Note: the PDK is modified. The flow below ran on ASAP7 with modified .lib files, in which the cells' delays, pin capacitances and power were randomly rescaled. The results are therefore not those of the original ASAP7. The other PDK files (.lef, .gds, wire RC) are unchanged.

--- config.mk ---
export PLATFORM = asap7
export DESIGN_NAME = tl_sensor_cond
export DESIGN_NICKNAME = d
export VERILOG_FILES = /design/src/rtl/tl_sensor_cond.sv
export SDC_FILE = /design/constraint.sdc
export NUM_CORES = 1
export LEC_CHECK = 0
export ABC_AREA = 1
export BUFFER_PORTS_ARGS = -buffer_cell BUFx2_ASAP7_75t_R
export CAP_MARGIN = 15
export CORE_MARGIN = 2.5
export CORE_UTILIZATION = 50
export CORNER = TC
export CTS_BUF_LIST = BUFx8_ASAP7_75t_R BUFx16f_ASAP7_75t_R
export DETAILED_ROUTE_END_ITERATION = 12
export PLACE_DENSITY_LB_ADDON = 0.15
export SKIP_LAST_GASP = 1
export SYNTH_ARGS = -nofsm -noshare
export SYNTH_HDL_FRONTEND = slang
export SYNTH_SLANG_ARGS = --single-unit
export TC_NLDM_LIB_FILES = /design/modified/asap7sc7p5t_AO_RVT_TT_nldm_211120.lib /design/modified/asap7sc7p5t_INVBUF_RVT_TT_nldm_220122.lib /design/modified/asap7sc7p5t_OA_RVT_TT_nldm_211120.lib /design/modified/asap7sc7p5t_SIMPLE_RVT_TT_nldm_211120.lib /design/modified/asap7sc7p5t_SEQ_RVT_TT_nldm_220123.lib
--- constraint.sdc ---
# times in ps, capacitances in fF
create_clock -name clk -period 424 [get_ports clk]
set_clock_uncertainty 20 [all_clocks]
set_input_delay 21.2 -clock clk [delete_from_list [all_inputs] [get_ports clk]]
set_output_delay 21.2 -clock clk [all_outputs]
set_load 2 [all_outputs]
--- src/rtl/tl_sensor_cond.sv ---
// Detector conditioning for the left-turn traffic-light controller.
// Each of the four lanes (a, al, b, bl) runs a 2-FF synchroniser, a
// run-length debouncer and a request latch. The latch holds a request
// until the controller's light code shows that lane is being served.
// Lane order in all packed vectors is {bl, b, al, a}.
module tl_sensor_cond #(
  parameter int          DEB_CYC = 4,
  parameter int          CW      = 8,
  parameter logic [1:0]  GREEN   = 2'b00,
  parameter logic [1:0]  LEFT    = 2'b11
) (
  input  logic       clk,
  input  logic       reset_n,
  input  logic       raw_a,
  input  logic       raw_al,
  input  logic       raw_b,
  input  logic       raw_bl,
  input  logic [1:0] La,
  input  logic [1:0] Lb,
  output logic       Ta,
  output logic       Tal,
  output logic       Tb,
  output logic       Tbl
);

  // Terminal count: the DEB_CYC-th consecutive disagreement flips deb.
  localparam logic [CW-1:0] CNT_MAX = CW'(DEB_CYC - 1);

  logic [3:0]    raw;
  logic [3:0]    served;
  logic [3:0]    s1_q, s1_d;
  logic [3:0]    s2_q, s2_d;
  logic [3:0]    deb_q, deb_d;
  logic [3:0]    pend_q, pend_d;
  logic [CW-1:0] cnt_q [4];
  logic [CW-1:0] cnt_d [4];

  assign raw = {raw_bl, raw_b, raw_al, raw_a};

  // A lane counts as served only for its own exact light code; yellow,
  // red and any other code leave pending requests untouched.
  assign served = {(Lb == LEFT), (Lb == GREEN), (La == LEFT), (La == GREEN)};

  // Synchroniser shift and debounce counter: any agreement between the
  // synchronised level and deb restarts the count, so short glitches vanish.
  always_comb begin
    s1_d  = raw;
    s2_d  = s1_q;
    deb_d = deb_q;
    for (int i = 0; i < 4; i++) begin
      cnt_d[i] = cnt_q[i];
      if (s2_q[i] == deb_q[i]) begin
        cnt_d[i] = '0;
      end else if (cnt_q[i] == CNT_MAX) begin
        deb_d[i] = s2_q[i];
        cnt_d[i] = '0;
      end else begin
        cnt_d[i] = cnt_q[i] + CW'(1);
      end
    end
  end

  // Request latch: set on a debounced rising edge, cleared whenever the
  // lane is served; clearing wins when both happen on the same edge.
  always_comb begin
    pend_d = pend_q;
    for (int i = 0; i < 4; i++) begin
      if (served[i]) begin
        pend_d[i] = 1'b0;
      end else if (!deb_q[i] && deb_d[i]) begin
        pend_d[i] = 1'b1;
      end
    end
  end

  // State registers; reset clears every lane immediately.
  always_ff @(posedge clk or posedge reset_n) begin
    if (reset_n) begin
      s1_q   <= '0;
      s2_q   <= '0;
      deb_q  <= '0;
      pend_q <= '0;
      for (int i = 0; i < 4; i++) begin
        cnt_q[i] <= '0;
      end
    end else begin
      s1_q   <= s1_d;
      s2_q   <= s2_d;
      deb_q  <= deb_d;
      pend_q <= pend_d;
      for (int i = 0; i < 4; i++) begin
        cnt_q[i] <= cnt_d[i];
      end
    end
  end

  // Outputs are an OR of registers only, so raw-input bounce never
  // reaches the controller.
  assign Ta  = deb_q[0] | pend_q[0];
  assign Tal = deb_q[1] | pend_q[1];
  assign Tb  = deb_q[2] | pend_q[2];
  assign Tbl = deb_q[3] | pend_q[3];

endmodule

--- asap7_excerpts/config.mk ---
# Excerpt of asap7/config.mk
# The design's config.mk overrides what is set with ?=.
export DONT_USE_CELLS          = *x1p*_ASAP7* *xp*_ASAP7*
export DONT_USE_CELLS          += SDF* ICG*
export PLACE_DENSITY ?= 0.60
export MIN_ROUTING_LAYER       ?= M2
export MIN_CLK_ROUTING_LAYER   ?= M4
export MAX_ROUTING_LAYER       ?= M7
--- asap7_excerpts/tech.lef ---
# Excerpt of asap7/lef/asap7_tech_1x_201209.lef
LAYER M1
  TYPE ROUTING ;
  DIRECTION VERTICAL ;
  PITCH 0.036 ;
  WIDTH 0.018 ;
END M1
LAYER M2
  TYPE ROUTING ;
  DIRECTION HORIZONTAL ;
  WIDTH 0.018 ;
  PITCH 0.045 0.036 ;
END M2
LAYER M3
  TYPE ROUTING ;
  DIRECTION VERTICAL ;
  PITCH 0.036 ;
  WIDTH 0.018 ;
END M3
LAYER M4
  TYPE ROUTING ;
  DIRECTION HORIZONTAL ;
  PITCH 0.048 ;
  WIDTH 0.024 ;
END M4
LAYER M5
  TYPE ROUTING ;
  DIRECTION VERTICAL ;
  PITCH 0.048 ;
  WIDTH 0.024 ;
END M5
LAYER M6
  TYPE ROUTING ;
  DIRECTION HORIZONTAL ;
  PITCH 0.064 ;
  WIDTH 0.032 ;
END M6
LAYER M7
  TYPE ROUTING ;
  DIRECTION VERTICAL ;
  PITCH 0.064 ;
  WIDTH 0.032 ;
  TYPE ROUTING ;
  DIRECTION VERTICAL ;
END M7
# Excerpt of asap7/lef/asap7sc7p5t_28_R_1x_220121a.lef
SITE asap7sc7p5t
  CLASS CORE ;
  SIZE 0.054 BY 0.270 ;
END asap7sc7p5t
--- asap7_excerpts/setRC.tcl ---
# Excerpt of asap7/setRC.tcl
# kohm/um and fF/um, for estimates until the routed wires are extracted.
set_layer_rc -layer M2 -resistance 4.62311E-02 -capacitance 1.84542E-01
set_layer_rc -layer M3 -resistance 3.63251E-02 -capacitance 1.53955E-01
set_layer_rc -layer M4 -resistance 2.03083E-02 -capacitance 1.89434E-01
set_layer_rc -layer M5 -resistance 1.93005E-02 -capacitance 1.71593E-01
set_layer_rc -layer M6 -resistance 1.18619E-02 -capacitance 1.76146E-01
set_layer_rc -layer M7 -resistance 1.25311E-02 -capacitance 1.47030E-01
set_wire_rc -signal -resistance 3.23151E-02 -capacitance 1.73323E-01
set_wire_rc -clock -resistance 5.13971E-02 -capacitance 1.44549E-01
--- asap7_excerpts/modified/cells.lib ---
/* modified .lib: these are not the original PDK's values */
/* Excerpt of the modified library that the flow read. Cells: for some kinds of gate, the type with
   the most total area after synthesis (run 1). Some cells of the worst setup path after layout (run
   1) are included. Delay tables are given for some arcs of that path, cut to the rows and columns
   near its slews and loads. Further tables are examples, with their first few index points only.
   Units and nominal conditions, the same in each file, are given once. Everything else is left out.
   */
/* /design/modified/asap7sc7p5t_INVBUF_RVT_TT_nldm_220122.lib (modified) */
library (asap7sc7p5t_INVBUF_RVT_TT_nldm_211120) {
  delay_model : table_lookup;
  capacitive_load_unit (1,ff);
  leakage_power_unit : "1pW";
  time_unit : "1ps";
  voltage_unit : "1V";
  nom_voltage : 0.7;
  lu_table_template (delay_template_7x7_x1) {
    variable_1 : input_net_transition;
    variable_2 : total_output_net_capacitance;
  }
  cell (BUFx2_ASAP7_75t_R) {
    area : 0.0729;
    pin (Y) {
      direction : output;
      function : "A";
      max_capacitance : 92.16;
      timing () {
        related_pin : "A";
        timing_sense : positive_unate;
        timing_type : combinational;
        cell_rise (delay_template_7x7_x1) {
          index_1 ("5, 10");
          index_2 ("1.44, 2.88, 5.76");
          values ( \
            "25.1945, 30.1272, 39.016", \
            "27.8392, 32.6683, 41.7199" \
          );
        }
      }
    }
    pin (A) {
      direction : input;
      capacitance : 0.609078;
    }
  }
  cell (INVx1_ASAP7_75t_R) {
    area : 0.04374;
    leakage_power () {
      value : 21.9983;
    }
    pin (Y) {
      direction : output;
      function : "!A";
      max_capacitance : 46.08;
      timing () {
        related_pin : "A";
        timing_sense : negative_unate;
        timing_type : combinational;
        cell_rise (delay_template_7x7_x1) {
          index_1 ("5, 10, 20");
          index_2 ("0.72, 1.44");
          values ( \
            "6.69994, 9.54601", \
            "8.43838, 11.2674", \
            "11.2454, 14.8105" \
          );
        }
      }
    }
    pin (A) {
      direction : input;
      capacitance : 0.8617;
    }
  }
}
/* /design/modified/asap7sc7p5t_OA_RVT_TT_nldm_211120.lib (modified) */
library (asap7sc7p5t_OA_RVT_TT_nldm_211120) {
  lu_table_template (delay_template_7x7_x1) {
    variable_1 : input_net_transition;
    variable_2 : total_output_net_capacitance;
  }
  power_lut_template (power_template_7x7_x1) {
    variable_1 : input_transition_time;
    variable_2 : total_output_net_capacitance;
  }
  cell (OAI21x1_ASAP7_75t_R) {
    area : 0.11664;
    leakage_power () {
      value : 81.2493;
    }
    pin (Y) {
      direction : output;
      function : "(!A1 * !A2) + (!B)";
      max_capacitance : 46.08;
      timing () {
        related_pin : "A2";
        timing_sense : negative_unate;
        timing_type : combinational;
        cell_rise (delay_template_7x7_x1) {
          index_1 ("10, 20, 40, 80");
          index_2 ("0.72, 1.44");
          values ( \
            "12.0416, 14.9709", \
            "14.583, 17.725", \
            "18.304, 22.0543", \
            "23.5926, 28.1708" \
          );
        }
      }
      internal_power () {
        related_pin : "B";
        when : "(!A1 * A2)";
        rise_power (power_template_7x7_x1) {
          index_1 ("5, 10");
          index_2 ("0.72, 1.44, 2.88");
          values ( \
            "0.459022, 0.463952, 0.471874", \
            "0.445651, 0.45458, 0.457825" \
          );
        }
      }
    }
    pin (A1) {
      direction : input;
      capacitance : 1.12352;
    }
    pin (A2) {
      direction : input;
      capacitance : 0.962022;
    }
    pin (B) {
      direction : input;
      capacitance : 1.2632;
    }
  }
}
/* /design/modified/asap7sc7p5t_SIMPLE_RVT_TT_nldm_211120.lib (modified) */
library (asap7sc7p5t_SIMPLE_RVT_TT_nldm_211120) {
  lu_table_template (delay_template_7x7_x1) {
    variable_1 : input_net_transition;
    variable_2 : total_output_net_capacitance;
  }
  power_lut_template (power_template_7x7_x1) {
    variable_1 : input_transition_time;
    variable_2 : total_output_net_capacitance;
  }
  cell (AND2x2_ASAP7_75t_R) {
    area : 0.08748;
    leakage_power () {
      value : 53.923;
    }
    pin (Y) {
      direction : output;
      function : "(A * B)";
      max_capacitance : 92.16;
      timing () {
        related_pin : "B";
        timing_sense : positive_unate;
        timing_type : combinational;
        cell_rise (delay_template_7x7_x1) {
          index_1 ("10, 20, 40, 80, 160");
          index_2 ("1.44, 2.88");
          values ( \
            "18.9378, 22.1827", \
            "21.6811, 24.902", \
            "26.267, 29.5667", \
            "32.3328, 35.6684", \
            "40.3071, 43.8262" \
          );
        }
      }
    }
    pin (A) {
      direction : input;
      capacitance : 0.604158;
    }
    pin (B) {
      direction : input;
      capacitance : 0.657902;
    }
  }
  cell (NAND2x1_ASAP7_75t_R) {
    area : 0.08748;
    leakage_power () {
      value : 56.566;
    }
    pin (Y) {
      direction : output;
      function : "(!A) + (!B)";
      max_capacitance : 46.08;
      timing () {
        related_pin : "B";
        timing_sense : negative_unate;
        timing_type : combinational;
        cell_fall (delay_template_7x7_x1) {
          index_1 ("10, 20");
          index_2 ("2.88, 5.76, 11.52");
          values ( \
            "13.5496, 21.3374, 36.7555", \
            "16.681, 24.4265, 39.8357" \
          );
        }
      }
      internal_power () {
        related_pin : "B";
        rise_power (power_template_7x7_x1) {
          index_1 ("5, 10, 20");
          index_2 ("0.72, 1.44");
          values ( \
            "0.259819, 0.270155", \
            "0.249598, 0.257695", \
            "0.239486, 0.245647" \
          );
        }
      }
    }
    pin (A) {
      direction : input;
      capacitance : 1.12881;
    }
    pin (B) {
      direction : input;
      capacitance : 1.12898;
    }
  }
  cell (NOR2x1_ASAP7_75t_R) {
    area : 0.08748;
    leakage_power () {
      value : 48.4171;
    }
    pin (Y) {
      direction : output;
      function : "(!A * !B)";
      max_capacitance : 46.08;
      timing () {
        related_pin : "A";
        timing_sense : negative_unate;
        timing_type : combinational;
        cell_rise (delay_template_7x7_x1) {
          index_1 ("40, 80");
          index_2 ("1.44, 2.88");
          values ( \
            "27.4145, 36.3767", \
            "34.5703, 45.8424" \
          );
        }
      }
    }
    pin (A) {
      direction : input;
      capacitance : 1.12152;
    }
    pin (B) {
      direction : input;
      capacitance : 1.13924;
    }
  }
  cell (OR2x2_ASAP7_75t_R) {
    area : 0.08748;
    leakage_power () {
      value : 52.5651;
    }
    pin (Y) {
      direction : output;
      function : "(A) + (B)";
      max_capacitance : 92.16;
      timing () {
        related_pin : "A";
        timing_sense : positive_unate;
        timing_type : combinational;
        cell_rise (delay_template_7x7_x1) {
          index_1 ("5, 10");
          index_2 ("1.44, 2.88, 5.76");
          values ( \
            "17.7556, 20.9932, 26.7849", \
            "19.4486, 22.7015, 28.4958" \
          );
        }
      }
    }
    pin (A) {
      direction : input;
      capacitance : 0.521919;
    }
    pin (B) {
      direction : input;
      capacitance : 0.536387;
    }
  }
  cell (TIEHIx1_ASAP7_75t_R) {
    area : 0.04374;
    leakage_power () {
      value : 0.394575;
    }
    pin (H) {
      direction : output;
      function : "1";
    }
  }
  cell (XOR2x2_ASAP7_75t_R) {
    area : 0.16038;
    leakage_power () {
      value : 86.1462;
    }
    pin (Y) {
      direction : output;
      function : "(A * !B) + (!A * B)";
      max_capacitance : 92.16;
      timing () {
        related_pin : "A";
        timing_sense : positive_unate;
        timing_type : combinational;
        when : "!B";
        cell_rise (delay_template_7x7_x1) {
          index_1 ("5, 10, 20");
          index_2 ("1.44, 2.88");
          values ( \
            "32.4762, 37.9841", \
            "34.1769, 39.681", \
            "37.3304, 42.8088" \
          );
        }
      }
    }
    pin (A) {
      direction : input;
      capacitance : 0.90242;
    }
    pin (B) {
      direction : input;
      capacitance : 0.95259;
    }
  }
}
/* /design/modified/asap7sc7p5t_SEQ_RVT_TT_nldm_220123.lib (modified) */
library (asap7sc7p5t_SEQ_RVT_TT_nldm_220123) {
  lu_table_template (delay_template_7x7) {
    variable_1 : input_net_transition;
    variable_2 : total_output_net_capacitance;
  }
  power_lut_template (passive_power_template_7x1) {
    variable_1 : input_transition_time;
  }
  cell (DFFASRHQNx1_ASAP7_75t_R) {
    area : 0.37908;
    leakage_power () {
      value : 121.193;
    }
    pin (QN) {
      direction : output;
      function : "IQN";
      max_capacitance : 46.08;
      timing () {
        related_pin : "CLK";
        timing_sense : non_unate;
        timing_type : rising_edge;
        cell_fall (delay_template_7x7) {
          index_1 ("20, 40, 80");
          index_2 ("2.88, 5.76");
          values ( \
            "99.0595, 117.461", \
            "106.824, 125.231", \
            "118.087, 136.498" \
          );
        }
      }
    }
    pin (CLK) {
      direction : input;
      capacitance : 0.560108;
      internal_power () {
        when : "(!D * !RESETN * !SETN * !QN)";
        rise_power (passive_power_template_7x1) {
          index_1 ("5, 10, 20");
          values ( \
            "0.248323, 0.24562, 0.241082" \
          );
        }
      }
    }
    pin (D) {
      direction : input;
      capacitance : 0.679632;
    }
    pin (RESETN) {
      direction : input;
      capacitance : 0.895146;
    }
    pin (SETN) {
      direction : input;
      capacitance : 1.30613;
    }
    ff (IQN,IQNN) {
      clear : "!SETN";
      clocked_on : "CLK";
      next_state : "!D";
      preset : "!RESETN";
    }
  }
}
Results with the modified .lib:
==> Use of the excerpt's cells after synthesis (run 1) <==
{ "synth_cells_by_type": {"columns": ["cell", "count", "total_area_um2"], "rows": [
  ["DFFASRHQNx1", 48, 18.196],
  ["NAND2x1", 38, 3.324],
  ["OAI21x1", 26, 3.033],
  ["AND2x2", 34, 2.974],
  ["INVx1", 37, 1.618],
  ["NOR2x1", 12, 1.050],
  ["XOR2x2", 6, 0.962],
  ["OR2x2", 7, 0.612],
  ["TIEHIx1", 1, 0.044],
  ["other types (8)", 44, 4.782],
  ["all cells", 253, 36.596]
]} }

==> Worst setup path after layout (run 1), arc by arc <==
With extracted wires. A load is pins plus wire; the timer also models wire resistance, so a delay can differ from the table's value at that load.
{ "layout_path_start": {"kind": "flip-flop to flip-flop", "launch_clock_arrival_ps": 74.7} }
{ "layout_arcs": {"columns": ["cell", "arc", "edges", "input_wire_delay_ps", "input_transition_ps", "fanout", "load_cap_fF", "cell_delay_ps"], "rows": [
  ["DFFASRHQNx1", "CLK to QN", "rise to fall", 0.0, 26.3, 6, 5.64, 118.6],
  ["NOR2x1", "A to Y", "fall to rise", 1.0, 78.7, 2, 1.72, 36.5],
  ["AND2x2", "B to Y", "rise to rise", 0.1, 45.3, 1, 1.16, 26.4],
  ["NAND2x1", "B to Y", "rise to fall", 0.0, 10.3, 4, 4.23, 17.1],
  ["OAI21x1", "A2 to Y", "fall to rise", 0.3, 28.6, 1, 0.67, 16.0],
  ["AND2x2", "B to Y", "rise to rise", 0.0, 18.3, 1, 0.65, 19.4],
  ["BUFx2", "A to Y", "rise to rise", 0.0, 7.5, 1, 0.74, 24.1]
]} }
{ "layout_capture": {"arrival_time_ps": 334.5, "required_ps": 459.0, "slack_ps": 124.5} }

Results with the modified .lib:
==> metrics.md, run 1 <==
| Metric | Value |
|---|---|
| Outcome | completed |
| Final hold vios | 0 |
| Ratio of cells with drive above 1 in the final layout | 0.301 |
| DR DRC count | 0 |
| Number of global-route vias before repair | between 2k and 2.5k |
| CTS Buf Count | 5 |
| Core area | 68.7 sq um |
| Max Slew Vio Count | 0 |
| Register area share after synthesis | 0.497 |
| WL M3 | 294 um |
| Worst slew margin | 0.232 |
| Max-Cap Viols | 0 |
| Critical path's most frequent cell | AND2x2 |
| Diode count | 0 |
| Worst r2r src | cnt_q[16] |
| Synth Cell Area | 36.6 sq um |
| DRT iter0 DRCs | 60 |
| Nets@finish | approximately 360 |
| Seq cells post-synth | between 40 and 50 |
| Setup Crit Path Kind | reg -> reg |
| Tcrit/Tclk final | 0.706 |
| Worst-Skew Late Latency | ~76 ps |
| Via count | 2240 |
| Final setup TNS | 0 ps |
| Worst R2R Setup Slack | ~120 ps |
| Area post-placement | roughly 41 sq um |
| Gpl congestion | between 0.5 and 0.6 |
| Power Dens Cells | ~9300 mW/mm^2 |
| Max Fclk | roughly 3300 MHz |
| Pin count of the biggest net entering global routing | between 40 and 50 |
| FF-to-FF End | pend_q[1] |
| CP cell instances | NOR2x1, AND2x2, NAND2x1, OAI21x1, AND2x2, BUFx2 |
| Resized Gates After CTS | 0 |
| DR WL M4 | 37 um |
| Area grow syn2layout | 21.6% |
| FF-to-FF path depth | 6 |
| Synth Area per Inst | approximately 0.14 sq um |
| Yosys top cell area share | 0.497 |
| Hold Crit Depth | 4 |
| DIE WIDTH | 13.6 um |
| Slowest stage delay, CP | between 100 and 150 ps |
| Drt via density | between 5 and 6 |
| First-pass GRT wire length | approximately 980 um |
| CP Max Fanout | 6 |
| Hold EP | s1_q[0] |
| Critical path's slowest cell | DFFASRHQNx1 |
| Worst-path clk slew | ~28 ps |
| Final Non-Filler Cells | a little over 400 |
| Asr flop ratio synth | 1.00 |
| Crit path launch type | register |
| WP data required | roughly 460 ps |
| Grt total ovfl | 0 |
| CP arrival | roughly 330 ps |
| Yosys warnings | 1 |
| Critical Path End Type | register |
| Final setup fails | 0 |
| Clock root cell | BUFx8 |
| Drt first pass iters | 3 |
| Routed WL | between 500 and 600 um |
| Post-layout util | 0.648 |
| Synth area leaders | DFFASRHQNx1 (50%), NAND2x1 (9.1%), OAI21x1 (8.3%) |
| Clock sinks | 48 |
| FP Rows | 30 |
| Hold WS | about 3.6 ps |
| Total GRT Usage | 0.0400 |
| Placed instance count | 373 |
| Starting Density | 0.533 |
| Post-synth top area cell | DFFASRHQNx1 |
| Finished Cell Area | ~44 sq um |
| DP Wirelength | between 400 and 500 um |
| Maximum vdd drop | between 0.002 and 0.0025 V |
| Slew @ Worst Pin | 246 ps |
| Final ANT Viol Nets | 0 |
| Avg WL per Cell | between 1 and 1.5 um |
| Hold wc startpoint | raw_a |
| LEAKAGE | around 0.015 uW |
| RSZ-0062 raised after global routing | false |
| Clock Path Buffers | 2 |
| DRT M2 WL | 223 um |
| Die height | around 14 um |
| Port bufs | 13 |
| IO Pins | 14 |
| Synthesized instance count | between 200 and 300 |
| Die footprint | roughly 180 sq um |
| Final min period | 300 ps |
| Cell variety after synth | 17 |
| CTS tree | built |
| Htree depth | 2 |
| Ys flop type | DFFASRHQNx1 |
| Worst hold path class | in -> reg |
==> report_power, final <==
part           switching [uW]  internal, uW  total (uW)  leakage (uW)
clock                    48.0          59.9         108       0.00129
combinational            84.2          69.3         153        0.0103
sequential               35.6           118         153       0.00310
total                     168           247         414        0.0147
==> timing repair <==
| item | 4_1_cts | 5_1_grt |
|---|---|---|
| hold buffers | 26 | 0 |
| endpoints found under the hold margin | 56 | 0 |
| setup endpoints to repair | 0 | 0 |
| setup buffers | 0 | 0 |
==> worst max-delay path, delay by kind of cell (launching register included) <==
family	cells	cell delay, ps
AOI/OAI and AO/OA	1	16
buffers and inverters	1	24
DFF	1	119
and+or+nand+nor	4	99
==> registers in the layout, summed over array words and instances (netlist names) <==
signal and count:
s1_q 4, s2_q 4, cnt_q 32, pend_q 4
deb_q 4
==> Yosys cell counts, types with 6 or more instances <==
master,n
AND2x2,34
AND3x1,18
DFFASRHQNx1,48
INVx1,37
NAND2x1,38
NOR2x1,12
OAI21x1,26
OR2x2,7
OR4x1,6
XOR2x2,6
==> routing by layer <==
layer	GRT usage	vias up	share of wire
M1	-	929	-
M2	0.0849	1232	0.39
M3	0.0822	63	0.52
M4	0.0153	14	0.065
M5	0.0114	2	0.021
M6	0	0	0
M7	0	-	0
==> worst max-delay path by stage <==
stage	from	to	slack, ps	cells after the start
2_1_floorplan	cnt_q[0]	cnt_q[3]	150	3
3_3_place_gp	cnt_q[16]	cnt_q[18]	142	4
3_5_place_dp	cnt_q[16]	cnt_q[18]	139	4
4_1_cts	cnt_q[16]	pend_q[1]	125	6
5_1_grt	cnt_q[16]	pend_q[1]	114	6
6_report	cnt_q[16]	pend_q[1]	124	6
==> final cells by class <==
cell class              instances  area (sq um)
inverters                      37          1.63
multi-input cells             167          16.7
well taps                      60          1.75
repair buffers                 39          2.84
tie cells                      48          2.10
fillers                       353          24.2
clock buffers                   7          1.22
flip-flops and latches         48          18.2
==> cell usage in the layout, fill, tap and decap left out <==
cell / Yosys / routed
BUFx8: 0 / 7
OR3x1: 4 / 4
TIEHIx1: 1 / 48
BUFx2: 0 / 39
XOR2x2: 6 / 6
OR2x2: 7 / 7
AND2x2: 34 / 34
INVx2: 0 / 1
OR4x1: 6 / 6
AND4x2: 2 / 2
NAND3x1: 4 / 4
NOR2x1: 12 / 12
NAND2x1: 38 / 38
INVx1: 37 / 36
AND2x4: 4 / 4
DFFASRHQNx1: 48 / 48
OAI21x1: 26 / 26
AND3x1: 18 / 18
NOR2x2: 4 / 4
AND4x1: 2 / 2
==> kinds of logic after synthesis <==
logic type,after synthesis,synth area share
AND/OR/NAND/NOR,135,0.348
flip-flops,48,0.497
XOR/XNOR,6,0.0263
AO/OA/AOI/OAI,26,0.0829
buffers and inverters,37,0.0442
other,1,0.00120
==> metrics by stage <==
step	worst slack, ps	total power [uW]
floorplan	150	281
global placement	142	303
detailed placement	139	305
CTS	125	418
global route	114	432
finish	124	414
No activity file was read; power rests on OpenSTA's default activity.
==> inputs of run 2 (changes only) <==
==> constraint.sdc (replaced) <==
# times in ps, capacitances in fF
create_clock -name clk -period 270 [get_ports clk]
set_clock_uncertainty 20 [all_clocks]
set_input_delay 13.5 -clock clk [delete_from_list [all_inputs] [get_ports clk]]
set_output_delay 13.5 -clock clk [all_outputs]
set_load 2 [all_outputs]
Results with the modified .lib:
==> metrics.md, run 2 (synthesis gave the netlist of run 1 again) <==
| Metric | Value |
|---|---|
| Port bufs | 13 |
| Gpl congestion | roughly 0.56 |
| Drt via density | 5.38 |
| FP Rows | 30 |
| LEAKAGE | 0.0201 uW |
| Final ANT Viol Nets | 0 |
| Worst hold path class | in -> reg |
| Avg WL per Cell | approximately 1.3 um |
| Failing checks | negative setup slack |
| Final setup fails | 11 |
| WP data required | roughly 240 ps |
| Final setup TNS | -138 ps |
| Nets@finish | just under 400 |
| Total GRT Usage | 0.0410 |
| Routed WL | 562 um |
| Worst slack, placed | -1.81 ps |
| Outcome | finished, violations left |
| Final Non-Filler Cells | roughly 450 |
| Number of global-route vias before repair | around 2.3k |
| Final min period | ~290 ps |
| Final worst-path setup slack | -23.2 ps |
| Grt total ovfl | 0 |
| Worst-path clk slew | around 29 ps |
| Critical Path End Type | output pin |
| Final hold vios | 0 |
| Slew @ Worst Pin | 174 ps |
| Die height | 13.6 um |
| Largest Register | cnt_q |
| Power Dens Cells | between 10000 and 15000 mW/mm^2 |
| CTS Buf Count | 5 |
| Clock Path Buffers | 2 |
| Htree depth | 2 |
| Area grow syn2layout | 32.6% |
| Via count | 2411 |
| Fill count | approximately 360 |
| Starting Density | 0.533 |
| IO Pins | 14 |
| Ratio of cells with drive above 1 in the final layout | 0.384 |
| Tcrit/Tclk final | 1.09 |
| Setup Crit Path Kind | reg -> out |
| Max Fclk | approximately 3400 MHz |
| RSZ-0062 raised after global routing | true |
| DP Wirelength | 414 um |
| Pwr Total | 726 uW |
| CTS tree | built |
| Die footprint | roughly 180 sq um |
| Max-Cap Viols | 0 |
| DRT iter0 DRCs | 50 |
| Drt first pass iters | 3 |
| Post-layout util | 0.707 |
| Crit path launch type | register |
| Core area | 68.7 sq um |
| Max Slew Vio Count | 0 |
| DIE WIDTH | ~14 um |
| Clock root cell | BUFx8 |
| Clock sinks | 48 |
| CP arrival | ~260 ps |
| First-pass GRT wire length | between 900 and 1000 um |
| Worst slew margin | 0.456 |
| Worst-Skew Late Latency | 76 ps |
| DR DRC count | 0 |
| Pin count of the biggest net entering global routing | 24 |
| Max reg flops | 32 |
| Most frequent cells in the layout | DFFASRHQNx1 (48), TIEHIx1 (48), BUFx2 (39), BUFx3 (39), INVx1 (37) |
| CP Max Fanout | 2 |
| Diode count | 0 |
| Placed instance count | 405 |
| Maximum vdd drop | 0.00432 V |
## run 2: cell count changes in the layout (fill, tap and decap cells not counted), sizes merged
cell,change
BUF,+41
INV,+1
## run 2: worst max-delay path, stage by stage (launching register included)
cell	delay (ps)
DFFASRHQNx1	93
BUFx3	44
NAND2x1	14
BUFx3	32
## run 2: per-stage QoR
stage	area, sq um	hold WS, ps
2_1_floorplan	38.7	-20.7
6_report	48.5	6.68
3_3_place_gp	44.3	3.48
5_1_grt	48.5	6.49
3_5_place_dp	44.3	3.54
4_1_cts	48.3	5.75
## run 2: path summary, 6_finish.rpt
kind,start,to,slack (ps),cells after the start
setup / recovery,deb_q[3],Tbl,-23,3
hold / removal,Lb[1],pend_q[2],7,5
setup reg to reg,deb_q[2],cnt_q[14],-22,5
hold reg to reg,s1_q[2],s2_q[2],40,1
max in group asynchronous,reset_n,deb_q[1],114,6
min in group asynchronous,reset_n,deb_q[2],29,6
## run 2: repair_timing
action,in CTS,in global routing
pin swaps,6,6
endpoints found under the hold margin,31,0
setup buffers,3,2
hold buffers,30,0
setup endpoints to repair,11,23
cloned,0,0
resized for setup,5,2
## run 2: where the power goes
part	internal [uW]	switching (uW)
Clock	108	79.5
Combinational	155	154
Sequential	185	44.6
## run 2: final cells by class
class                           instances  area (sq um)  share of cell area
Clock inverter                          1        0.0437            0.000901
Tie cell                               48          2.10              0.0433
Tap cell                               60          1.75              0.0361
Timing Repair Buffer                   80          6.55               0.135
Sequential cell                        48          18.2               0.375
Multi-Input combinational cell        167          16.9               0.348
Inverter                               37          1.63              0.0337
Clock buffer                            7          1.37              0.0282
## run 2: routing by layer
metal | GRT usage | vias up | routed length, um | part of all wire
M7 | 0 | - | 0 | 0
M6 | 0 | 0 | 0 | 0
M5 | 0.0111 | 0 | 13 | 0.023
M4 | 0.0157 | 13 | 40 | 0.071
M3 | 0.0791 | 68 | 273 | 0.49
M2 | 0.0935 | 1318 | 234 | 0.42
M1 | - | 1012 | - | -
==> inputs of run 3 (changes only) <==
--- a/config.mk
+++ b/config.mk
@@ -14,7 +14,6 @@
 export CTS_BUF_LIST = BUFx8_ASAP7_75t_R BUFx16f_ASAP7_75t_R
 export DETAILED_ROUTE_END_ITERATION = 12
 export PLACE_DENSITY_LB_ADDON = 0.15
-export SKIP_LAST_GASP = 1
 export SYNTH_ARGS = -nofsm -noshare
 export SYNTH_HDL_FRONTEND = slang
 export SYNTH_SLANG_ARGS = --single-unit
Results with the modified .lib:
==> metrics.md, run 3 (synthesis gave the netlist of run 1 again) <==
| Metric | Value |
|---|---|
| First-pass GRT wire length | about 1000 um |
| DR DRC count | 0 |
| CP Max Fanout | 2 |
| Crit path launch type | register |
| Outcome | finished, violations left |
| Register area | roughly 18 sq um |
| Die height | 13.6 um |
| IO Pins | 14 |
| Largest Register | cnt_q |
| Ratio of cells with drive above 1 in the final layout | 0.384 |
| Fill count | 355 |
| Gpl congestion | around 0.56 |
| Worst hold path class | in -> reg |
| Area of the multi-input gates | 16.9 sq um |
| Max Slew Vio Count | 0 |
| Final min period | around 290 ps |
| Final hold vios | 0 |
| Maximum vdd drop | between 0.004 and 0.005 V |
| FP Rows | 30 |
| Diode count | 0 |
| Worst-Skew Late Latency | 76 ps |
| Max Fclk | 3410 MHz |
| Avg WL per Cell | between 1 and 1.5 um |
| Pin count of the biggest net entering global routing | 24 |
| RSZ-0062 raised after global routing | true |
| Nets@finish | 397 |
| Most frequent cells in the layout | DFFASRHQNx1 (48), TIEHIx1 (48), BUFx2 (39), BUFx3 (39), INVx1 (37) |
| Final setup TNS | -138 ps |
| Worst slack, placed | -1.81 ps |
| Worst-path clk slew | a little under 30 ps |
| Grt total ovfl | 0 |
| Power Dens Cells | about 15000 mW/mm^2 |
| Max reg flops | 32 |
| Setup Crit Path Kind | reg -> out |
| Max-Cap Viols | 0 |
| DR WL M4 | approximately 40 um |
| DRT iter0 DRCs | 50 |
| DIE WIDTH | around 14 um |
| Final setup fails | 11 |
| Failing checks | negative setup slack |
| Drt first pass iters | 3 |
| Routed WL | between 500 and 600 um |
| Worst slew margin | 0.456 |
| Slew @ Worst Pin | approximately 170 ps |
| Number of global-route vias before repair | between 2k and 2.5k |
| Drt via density | 5.38 |
| Clock root cell | BUFx8 |
| Clock Path Buffers | 2 |
| Final ANT Viol Nets | 0 |
| WP data required | between 200 and 250 ps |
| DP Wirelength | 414 um |
| CP arrival | ~260 ps |
| WL M3 | approximately 270 um |
| Area grow syn2layout | 32.6% |
| Via count | 2411 |
| CTS Buf Count | 5 |
| Starting Density | 0.533 |
| Total GRT Usage | 0.0410 |
| Tcrit/Tclk final | 1.09 |
| Critical Path End Type | output pin |
| Core area | between 60 and 70 sq um |
| Final worst-path setup slack | -23.2 ps |
| LEAKAGE | 0.0201 uW |
| Clock sinks | 48 |
| Htree depth | 2 |
| DRT M2 WL | 234 um |
| Die footprint | around 180 sq um |
| Port bufs | 13 |
| CTS tree | built |
-- run 3: cell counts in the layout (fill, tap and decap cells not counted) --
No cell type changed its count.
-- run 3: path summary, 6_finish.rpt --
kind,from,endpoint,slack [ps],cells after the start
hold / removal,Lb[1],pend_q[2],7,5
setup reg to reg,deb_q[2],cnt_q[14],-22,5
max in group asynchronous,reset_n,deb_q[1],114,6
hold reg to reg,s1_q[2],s2_q[2],40,1
min in group asynchronous,reset_n,deb_q[2],29,6
setup / recovery,deb_q[3],Tbl,-23,3
-- run 3: critical path, cell delays in order, from the launching register on --
cell and delay, ps:
DFFASRHQNx1 93, BUFx3 44, NAND2x1 14, BUFx3 32
-- run 3: metal layers --
metal,vias up,global-route usage,part of all wire
M1,1012,-,-
M2,1318,0.0935,0.42
M3,68,0.0791,0.49
M4,13,0.0157,0.071
M5,0,0.0111,0.023
M6,0,0,0
M7,-,0,0
-- run 3: area by class of cell --
class / instances / area share
sequential: 48 / 0.375
clock buffer: 7 / 0.0282
inverter: 37 / 0.0337
tap: 60 / 0.0361
multi-input combinational: 167 / 0.348
tie: 48 / 0.0433
timing repair buffer: 80 / 0.135
clock inverter: 1 / 0.000901
-- run 3: power by group --
| group | internal, uW | switching, uW |
|---|---|---|
| sequential | 185 | 44.6 |
| combinational | 155 | 154 |
| clock | 108 | 79.5 |
| total | 448 | 278 |
-- run 3: through the flow --
stage               cells  instance area (sq um)  hold slack [ps]   util  power (uW)
floorplan             300                   38.7            -20.7      -         441
CTS                   446                   48.3             5.75  0.703         728
global route          448                   48.5             6.49  0.707         755
global placement      405                   44.3             3.48  0.645         521
detailed placement    405                   44.3             3.54  0.645         522
finish                448                   48.5             6.68  0.707         726
-- run 3: repair_timing --
action	CTS	global route
endpoints found under the hold margin	31	0
pin swaps	8	4
resized for setup	6	1
setup buffers	3	2
setup endpoints to repair	11	23
hold buffers	30	0
